--- src/rtl/slt_multicycle.sv ---
// Multi-cycle comparator: signed/unsigned less-than and equality, evaluated K bits per cycle,
// LSB chunk first, with valid/ready handshakes on both sides.
module slt_multicycle #(
  parameter int N = 32,
  parameter int K = 8
) (
  input  logic         clk,
  input  logic         rst,
  input  logic         in_valid,
  output logic         in_ready,
  input  logic [N-1:0] a,
  input  logic [N-1:0] b,
  input  logic [1:0]   mode,
  output logic         out_valid,
  input  logic         out_ready,
  output logic         out,
  output logic         busy
);

  localparam int NC = N / K;
  localparam int IW = (NC > 1) ? $clog2(NC) : 1;
  localparam logic [IW-1:0] LAST = IW'(NC - 1);

  typedef enum logic [1:0] {IDLE, RUN, DONE} state_t;

  state_t         state, state_n;
  logic [N-1:0]   a_r, b_r;
  logic [1:0]     mode_r;
  logic [IW-1:0]  idx;
  logic           carry, eq_acc;
  logic [K-1:0]   a_c, b_c;
  logic [K:0]     sum;
  logic           accept, step, last, ack, res;

  assign a_c = a_r[idx*K +: K];
  assign b_c = b_r[idx*K +: K];
  // a - b as a + ~b + 1, one chunk at a time; carry holds the running borrow-complement
  assign sum = {1'b0, a_c} + {1'b0, ~b_c} + (K+1)'(carry);

  always_comb begin
    unique case (mode_r)
      2'b00:   res = sum[K-1] ^ ((a_r[N-1] ^ sum[K-1]) & (a_r[N-1] ^ b_r[N-1]));
      2'b01:   res = ~sum[K];
      2'b10:   res = eq_acc & (a_c == b_c);
      default: res = 1'b0;
    endcase
  end

  always_ff @(posedge clk or posedge rst) begin
    if (rst) state <= IDLE;
    else     state <= state_n;
  end

  always_comb begin
    state_n = state;
    accept  = 1'b0;
    step    = 1'b0;
    last    = 1'b0;
    ack     = 1'b0;
    unique case (state)
      IDLE: if (in_valid) begin
        accept  = 1'b1;
        state_n = RUN;
      end
      RUN: begin
        step = 1'b1;
        if (idx == LAST) begin
          last    = 1'b1;
          state_n = DONE;
        end
      end
      DONE: if (out_ready) begin
        ack     = 1'b1;
        state_n = IDLE;
      end
      default: state_n = IDLE;
    endcase
  end

  assign in_ready = (state == IDLE);
  assign busy     = (state != IDLE);

  always_ff @(posedge clk or posedge rst) begin
    if (rst) begin
      a_r       <= '0;
      b_r       <= '0;
      mode_r    <= '0;
      idx       <= '0;
      carry     <= 1'b0;
      eq_acc    <= 1'b0;
      out_valid <= 1'b0;
      out       <= 1'b0;
    end else begin
      if (accept) begin
        a_r    <= a;
        b_r    <= b;
        mode_r <= mode;
        idx    <= '0;
        carry  <= 1'b1;
        eq_acc <= 1'b1;
      end
      if (step) begin
        carry  <= sum[K];
        eq_acc <= eq_acc & (a_c == b_c);
        // index parks at 0 after the last chunk so the part-select never leaves the operand
        idx    <= last ? '0 : idx + 1'b1;
      end
      if (last) begin
        out_valid <= 1'b1;
        out       <= res;
      end
      if (ack) out_valid <= 1'b0;
    end
  end

endmodule

--- config.mk ---
export PLATFORM = asap7
export DESIGN_NAME = slt_multicycle
export DESIGN_NICKNAME = d
export VERILOG_FILES = /design/src/rtl/slt_multicycle.sv
export SDC_FILE = /design/constraint.sdc
export NUM_CORES = 1
export LEC_CHECK = 0
export ABC_AREA = 1
export BUFFER_PORTS_ARGS = -buffer_cell BUFx2_ASAP7_75t_R
export CAP_MARGIN = 30
export CORE_ASPECT_RATIO = 1.5
export CORE_MARGIN = 1
export CORE_UTILIZATION = 58
export CORNER = TC
export DETAILED_ROUTE_END_ITERATION = 6
export PLACE_DENSITY = 0.82
export SLEW_MARGIN = 25
export SYNTH_ARGS = -nofsm -noshare
export SYNTH_HDL_FRONTEND = slang
export SYNTH_SLANG_ARGS = --single-unit
--- constraint.sdc ---
# times in ps, capacitances in fF
create_clock -name clk -period 340 [get_ports clk]
set_input_delay 68 -clock clk [delete_from_list [all_inputs] [get_ports clk]]
set_output_delay 68 -clock clk [all_outputs]
set_load 2 [all_outputs]
==> results.json, run 1 <==
{
  "startpoint_type": "flip-flop",
  "clk_path_buf_depth": 2,
  "wl_um": 1210,
  "cp.arrival_ps": 390,
  "crit_type": "reg -> reg",
  "via_per_inst": 6.24,
  "cp_cell_sequence": "BUFx6f, INVx6, NOR2x1, NOR2x1, NOR2x1, NAND2x1, OAI21x1, NOR2x1, AND3x2, INVx2, OAI21x1, OA21x2",
  "place_congestion": 0.606,
  "die_y_um": 15.0,
  "busiest_layer": "M3",
  "fin_crit_sh": 1.01,
  "dpl.hpwl_um": 907,
  "ff2ff_setup_slack_ps": -5,
  "reg2regPathDepth": 12,
  "use_m3": 0.206,
  "tritoncts": "built",
  "cts_root_buf": "BUFx4",
  "m4_usage": 0.0256,
  "cp.depth": 12,
  "r2r-end": "carry",
  "crit_fanout": 13,
  "vias": 4454,
  "clk_latency_ps": 64,
  "rows": 47,
  "clock_sinks": 74,
  "min_period_ps": 345,
  "slew_headroom": 0.553,
  "clkTransAtPathRegs_ps": 25,
  "setup-violations-final": 2,
  "drive_above_1_share": 0.250,
  "dieArea_um2": 160,
  "ant_nets": 0,
  "min_path_cells": 2,
  "cpPeakStageDelay_ps": 70,
  "crit_family": "simple AND/OR/NAND/NOR gates",
  "violations": "negative setup slack",
  "grt_max_degree": 75,
  "timing.final.ws_setup_ps": -4.59,
  "boundaryPins": 74,
  "grt_use_m2": 0.198,
  "synth.top_cell.area_share": 0.428,
  "crit_buf_inv": 3,
  "htree_levels": 3,
  "fin_worst_skew_ps": 4.58,
  "num_antenna_cells": 0,
  "cts_buffers": 9,
  "fin_setup_tns_ps": -9.07,
  "drtIter0Drc": 147,
  "final_nets": 686,
  "overflow": 0,
  "postCtsHoldBufs": 0,
  "slowest_stage": "DFFASRHQNx1",
  "fmax_mhz": 2900,
  "drv_cap": 0,
  "maxSlewViolCount": 0,
  "netlist_top_cells_area": "DFFASRHQNx1, NOR2x1, AO21x1",
  "synth_seq_cells": 74,
  "area_growth_pct": 19.9,
  "hp-class": "in -> reg",
  "start_util": 0.597,
  "yosysUniqueCellTypes": 30,
  "worstMarginPinSlew_ps": 143,
  "die_w_um": 10.7,
  "drt-wirelength-per-cell_um": 1.70,
  "fp.coreArea_um2": 110,
  "synth_warnings": 1,
  "synth_area_um2": 65.5,
  "ys_seq_area_frac": 0.428,
  "hold_viol": 0,
  "synth_top_area_cell": "DFFASRHQNx1",
  "synth_area_per_cell_um2": 0.142,
  "grt_pass1_wl_um": 1990,
  "grt_pass1_vias": 4379,
  "rr_startpoint": "idx[0]",
  "firstDrtPassIters": 4,
  "crit_required_ps": 385,
  "hold_end": "b_r[27]",
  "syn-instance-count": 461,
  "rsz0062_at_grt": "yes",
  "min_from": "b[27]",
  "drcViolationCount": 0,
  "crit_top_cell": "NOR2x1",
  "port_buffers": 73,
  "status": "complete, but fails checks",
  "grt_use_total": 0.0973,
  "critPathCaptureType": "flip-flop"
}
## area by class of cell
cell class                      instances  area, um2
Tap cell                               94       2.74
Clock buffer                           12       1.50
Clock inverter                          3      0.248
Fill cell                             603       31.1
Inverter                               28       1.59
Sequential cell                        74       28.1
Timing Repair Buffer                   94       7.92
Tie cell                               74       3.24
Timing Repair inverter                  2      0.233
Multi-Input combinational cell        333       33.0
## cell usage in the layout (no fill, tap or decap), drive strengths merged
cell,netlist,final
AND2,4,4
AND3,9,9
AO21,73,73
AO22,1,1
AOI21,13,13
BUF,25,106
DFFASRHQN,74,74
INV,28,33
MAJ,2,2
NAND2,22,22
NOR2,150,150
OA21,1,1
OA211,1,1
OA22,1,1
OAI21,38,38
OAI22,9,9
OR2,1,1
OR3,1,1
TIEHI,1,74
XNOR2,3,3
XOR2,4,4
## cell usage after synthesis
library cell	number
OA21x2	1
DFFASRHQNx1	74
BUFx3	1
OAI22x1	9
OA22x2	1
XOR2x2	4
AND3x2	1
AND3x1	8
AOI21x1	13
OA211x2	1
AO21x1	73
BUFx2	15
XNOR2x2	2
INVx2	4
INVx1	22
AO22x1	1
BUFx12f	5
OAI21x1	38
XNOR2x1	1
MAJx2	2
OR2x2	1
NOR2x2	14
NAND2x2	2
NAND2x1	20
NOR2x1	136
TIEHIx1	1
BUFx6f	4
AND2x2	4
OR3x1	1
INVx8	2
## metrics by stage
step | area (um2) | worst slack (ps) | hold WS (ps) | cells | util
2_1_floorplan | 68.7 | 11.3 | 55.1 | 534 | -
3_3_place_gp | 75.6 | -2.07 | 56.8 | 692 | 0.690
3_5_place_dp | 75.6 | -12.1 | 57.5 | 692 | 0.690
4_1_cts | 78.0 | 0.105 | 20.4 | 710 | 0.711
5_1_grt | 78.5 | -16.1 | 16.7 | 714 | 0.716
6_report | 78.5 | -4.59 | 21.3 | 714 | 0.716
## layer usage
metal,routed length [um],part of all wire,up-vias
M7,0,0,-
M6,0,0,0
M5,75,0.062,0
M4,87,0.072,55
M3,656,0.54,205
M2,393,0.32,2468
M1,-,-,1726
## state kept, by name, indices dropped and copies added, names as in the netlist
signal,count
eq_acc,1
carry,1
a_r,32
idx,2
state,2
mode_r,2
out_valid,1
out,1
b_r,32
## worst register-to-register path: cells and delay by family, from the launching register on
kind	cells	stage delay, ps
AOI/OAI and AO/OA	3	62
buffers and inverters	3	70
DFF	1	70
and+or+nand+nor	6	126
## worst max path at each step
stage	startpoint	end	slack (ps)
after floorplan	idx[0]	out	11
after global placement	idx[0]	out	-2
after detailed placement	idx[0]	out	-12
after CTS	idx[0]	out	0.1
after global routing	idx[0]	out	-16
final	idx[0]	carry	-5
## cells by family after synthesis
logic type                 Yosys count  share of synthesized area
and+or+nand+nor                    187                      0.264
AOI/OAI and AO/OA                  137                      0.216
DFF                                 74                      0.428
buffers and inverters               53                     0.0697
xor gates and xnor gates             7                     0.0174
adders and majority gates            2                    0.00401
other                                1                   0.000668
## what timing repair did
item                       CTS  global route
gates cloned                 2             1
gates resized for setup      8             4
pin swaps                   11             7
setup endpoints to repair    2             2
setup buffers                1             3
Power of run 1 is left out: the tool's default activity adds up to more than one toggle a clock period on the data nets, which glitch-free logic cannot reach.
==> run 2: changes to the inputs <==
CORE_ASPECT_RATIO = default   (was 1.5)
==> run 2 against run 1 <==
  * The flow still finishes with violations (negative setup slack)
  * Clock skew grew 2.9 ps
  * Die area is 0.55% lower
  * Worst hold slack worse by 8.0 ps
  * Clock-buffer cell count unchanged
  * Critical path depth rose by 2
  * Register-to-register slack worse by 4 ps
  * Flip-flop and latch count stayed put
  * Global-route usage shrank 0.25 points
  * Critical endpoint is now out
==> results.json, run 2 (synthesis results as in run 1) <==
{
  "crit_type": "reg -> reg",
  "largestRegisters": "a_r x32, b_r x32",
  "min_path_cells": 2,
  "placed_area_um2": 75.9,
  "hold_end": "a_r[20]",
  "maxSlewViolCount": 0,
  "clock_sinks": 74,
  "violations": "negative setup slack",
  "dr_wl_m4_um": 103,
  "setup-violations-final": 2,
  "r2r-end": "out",
  "place_congestion": 0.623,
  "cts_buffers": 9,
  "rr_startpoint": "idx[0]",
  "clk_path_buf_depth": 2,
  "final_common_cell": "NOR2x1",
  "cts_root_buf": "BUFx2",
  "fin_setup_tns_ps": -10.9,
  "dieArea_um2": 159,
  "wl_um": 1200,
  "crit_required_ps": 387,
  "drv_cap": 0,
  "dpl.hpwl_um": 904,
  "drt-wirelength-per-cell_um": 1.71,
  "most-common-layout-cells": "NOR2x1, BUFx2, DFFASRHQNx1, TIEHIx1, AO21x1",
  "clkTransAtPathRegs_ps": 37,
  "num_antenna_cells": 0,
  "min_from": "a[20]",
  "reg2regPathDepth": 14,
  "top_layer_used": "M5",
  "wl_m3_um": 593,
  "drive_above_1_share": 0.250,
  "min_period_ps": 348,
  "firstDrtPassIters": 4,
  "finalInstanceArea_um2": 77.5,
  "worstMarginPinSlew_ps": 170,
  "critPathCaptureType": "flip-flop",
  "fin_worst_skew_ps": 7.51,
  "status": "complete, but fails checks",
  "ff2ff_setup_slack_ps": -8,
  "crit_fanout": 9,
  "slew_headroom": 0.469,
  "fmax_mhz": 2870,
  "grt_max_degree": 75,
  "start_util": 0.588,
  "hold_viol": 0,
  "fin_crit_sh": 1.02,
  "die_w_um": 12.6,
  "startpoint_type": "flip-flop",
  "clk_latency_ps": 68,
  "rows": 39,
  "final_nets": 689,
  "overflow": 0,
  "boundaryPins": 74,
  "vias": 4446,
  "via_per_inst": 6.33,
  "drtIter0Drc": 88,
  "tritoncts": "built",
  "rsz0062_at_grt": "yes",
  "grt_pass1_wl_um": 1970,
  "grt_pass1_vias": 4274,
  "area_growth_pct": 18.3,
  "cp.arrival_ps": 395,
  "drcViolationCount": 0,
  "ant_nets": 0,
  "grt_use_total": 0.0948,
  "htree_levels": 3,
  "fp.coreArea_um2": 111,
  "timing.final.ws_setup_ps": -8.27,
  "m2_length_um": 461,
  "port_buffers": 73,
  "die_y_um": 12.6,
  "hp-class": "in -> reg"
}
## run 2: through the flow
| stage | setup WS [ps] | hold slack (ps) | util | cells |
|---|---|---|---|---|
| after floorplan | 11.3 | 55.1 | - | 534 |
| after global placement | -3.70 | 57.0 | 0.681 | 685 |
| after detailed placement | -6.71 | 57.3 | 0.681 | 685 |
| after CTS | -6.31 | 11.5 | 0.695 | 702 |
| after global routing | -21.1 | 5.33 | 0.696 | 702 |
| final | -8.27 | 13.3 | 0.696 | 702 |
## run 2: timing repair
action                                  4_1_cts  5_1_grt
gates resized for setup                       6        2
setup buffers                                 0        0
gates cloned                                  1        0
endpoints found under the setup margin        2        2
hold buffers                                  0        0
## run 2: area by class of cell
type | count | area, um2
timing repair buffer | 98 | 8.06
multi-input combinational | 333 | 32.9
timing repair inverter | 1 | 0.117
inverter | 28 | 1.57
sequential | 74 | 28.1
fill | 607 | 33.9
tap | 78 | 2.27
clock inverter | 4 | 0.321
tie | 74 | 3.24
clock buffer | 12 | 0.977
## run 2: worst max-delay path, stage by stage, from the launching register on
cell and delay [ps]:
DFFASRHQNx1 71, BUFx6f 33, BUFx6f 27, OAI21x1 20, NOR2x1 15, NOR2x1 21, BUFx3 25, NOR2x1 13
AOI21x1 17, AOI21x1 18, OAI21x1 13, NOR2x1 13, OAI21x1 14, AOI21x1 12, AOI21x1 13
## run 2: worst max-delay path by stage
stage                     end  depth (start not counted)  startpoint  slack (ps)
after detailed placement  out                         12      idx[0]          -7
final                     out                         14      idx[0]          -8
after global routing      out                         14      idx[0]         -21
after floorplan           out                         15      idx[0]          11
after CTS                 out                         13      idx[0]          -6
after global placement    out                         12      idx[0]          -4
## run 2: routing by layer
layer / global-route usage / vias to the layer above
M1: - / 1733
M2: 0.220 / 2407
M3: 0.186 / 255
M4: 0.0318 / 51
M5: 0.0293 / 0
M6: 0 / 0
M7: 0 / -
Power of run 2 is left out for the same reason.
==> run 3: changes to the inputs <==
CORE_UTILIZATION = 55   (was 58)
PLACE_DENSITY = 0.79   (was 0.82)
clock period = 433 ps   (was 340 ps; I/O delays follow)
==> run 3 against run 2 <==
  * The run now ends clean
  * Non-clock buffer count is 18 lower
  * Via count fell by 4.3%
  * Worst setup slack better by 53 ps
  * Flip-flop and latch count did not move
  * First-iteration DRC count down 14%
  * Clock-buffer cell count is 1 higher
  * Global-route usage down 0.74 points
  * Sequential share of layout area is 0.65 points higher
  * Clock skew shrank 2.8 ps
  * Worst hold slack gained 27 ps
  * Critical endpoint unchanged
  * Largest cell class unchanged
==> results.json, run 3 (synthesis results as in run 1) <==
{
  "grt_max_degree": 65,
  "hold_viol": 0,
  "start_util": 0.559,
  "most-common-layout-cells": "NOR2x1, BUFx2, DFFASRHQNx1, TIEHIx1, AO21x1",
  "vias": 4256,
  "register_area_um2": 28.1,
  "tritoncts": "built",
  "grt_use_total": 0.0874,
  "port_buffers": 73,
  "slew_headroom": 0.441,
  "fin_worst_skew_ps": 4.71,
  "worstMarginPinSlew_ps": 179,
  "clk_path_buf_depth": 2,
  "grt_pass1_vias": 4226,
  "overflow": 0,
  "postCtsHoldBufs": 0,
  "fin_setup_tns_ps": 0,
  "fin_crit_sh": 0.896,
  "r2r-end": "out",
  "grt_pass1_wl_um": 1900,
  "rows": 40,
  "fin_cells": 685,
  "final_common_cell": "NOR2x1",
  "hp-class": "in -> reg",
  "clk_latency_ps": 63,
  "clkTransAtPathRegs_ps": 25,
  "hold_end": "a_r[27]",
  "min_from": "a[27]",
  "dieArea_um2": 167,
  "drcViolationCount": 0,
  "place_congestion": 0.572,
  "critPathCaptureType": "flip-flop",
  "drv_cap": 0,
  "area_growth_pct": 16.2,
  "ff2ff_setup_slack_ps": 45,
  "startpoint_type": "flip-flop",
  "n_fill_cell": 643,
  "status": "finished, final reports clean",
  "fp.coreArea_um2": 117,
  "largestRegisters": "a_r x32, b_r x32",
  "placed_cells": 669,
  "wl_um": 1150,
  "ant_nets": 0,
  "dpl.hpwl_um": 871,
  "final_nets": 670,
  "via_per_inst": 6.21,
  "post_cts_resized": 0,
  "setup-violations-final": 0,
  "firstDrtPassIters": 4,
  "min_path_cells": 2,
  "die_w_um": 12.9,
  "crit_required_ps": 477,
  "postCtsSetupRepairBufs": 0,
  "multi_input_area_um2": 32.8,
  "crit_type": "reg -> reg",
  "cts_root_buf": "BUFx4",
  "cp.arrival_ps": 432,
  "crit_fanout": 21,
  "hold_ws_ps": 40.1,
  "reg2regPathDepth": 13,
  "rsz0062_at_grt": "no",
  "drtIter0Drc": 76,
  "boundaryPins": 74,
  "drive_above_1_share": 0.225,
  "cts_buffers": 9,
  "drt-wirelength-per-cell_um": 1.67,
  "fmax_mhz": 2580,
  "rr_startpoint": "idx[0]",
  "maxSlewViolCount": 0,
  "num_antenna_cells": 0,
  "min_period_ps": 388,
  "clock_sinks": 74,
  "die_y_um": 12.9,
  "htree_levels": 3
}
run 3: changes by cell type in the layout (fill, tap and decap cells not counted), moves of 4 or more:
cell    before  now
BUFx2       84   75
BUFx3       16    3
BUFx4        0    9
BUFx6f       7    3
run 3: worst max-delay path: stages (launching register included):
cell	delay, ps
DFFASRHQNx1	88
BUFx3	53
OAI21x1	30
NOR2x1	16
NOR2x1	30
NOR2x1	23
OAI21x1	22
NOR2x1	18
AND3x2	24
INVx2	8
OAI21x1	12
INVx2	10
AOI21x1	12
AOI21x1	12
run 3: how the worst max path moves through the flow:
stage	slack (ps)	startpoint	endpoint	depth (start not counted)
floorplan	104	idx[0]	out	15
global placement	62	idx[0]	out	13
detailed placement	53	idx[0]	out	13
CTS	50	idx[0]	out	13
global route	35	idx[0]	out	13
finish	45	idx[0]	out	13
run 3: per-layer routing:
layer  share of wire  global-route usage  wire length (um)  vias to the layer above
M3              0.49               0.173               566                      194
M1                 -                   -                 -                     1696
M2              0.39               0.202               449                     2320
M4             0.079              0.0265                90                       46
M5             0.034              0.0301                39                        0
M7                 0                   0                 0                        -
M6                 0                   0                 0                        0
run 3: layout make-up:
cell class                      count  area share
Clock buffer                       13      0.0193
Tie cell                           74      0.0425
Sequential cell                    74       0.368
Clock inverter                      3     0.00325
Multi-Input combinational cell    333       0.431
Inverter                           28      0.0197
Tap cell                           80      0.0306
Timing Repair Buffer               80      0.0848
run 3: per-stage QoR:
stage / setup slack [ps] / instance area, um2 / util
floorplan: 104 / 68.7 / -
global route: 35.1 / 76.2 / 0.650
detailed placement: 52.6 / 74.4 / 0.635
CTS: 49.7 / 76.2 / 0.650
global placement: 61.6 / 74.4 / 0.635
finish: 45.2 / 76.2 / 0.650
Power of run 3 is left out for the same reason.
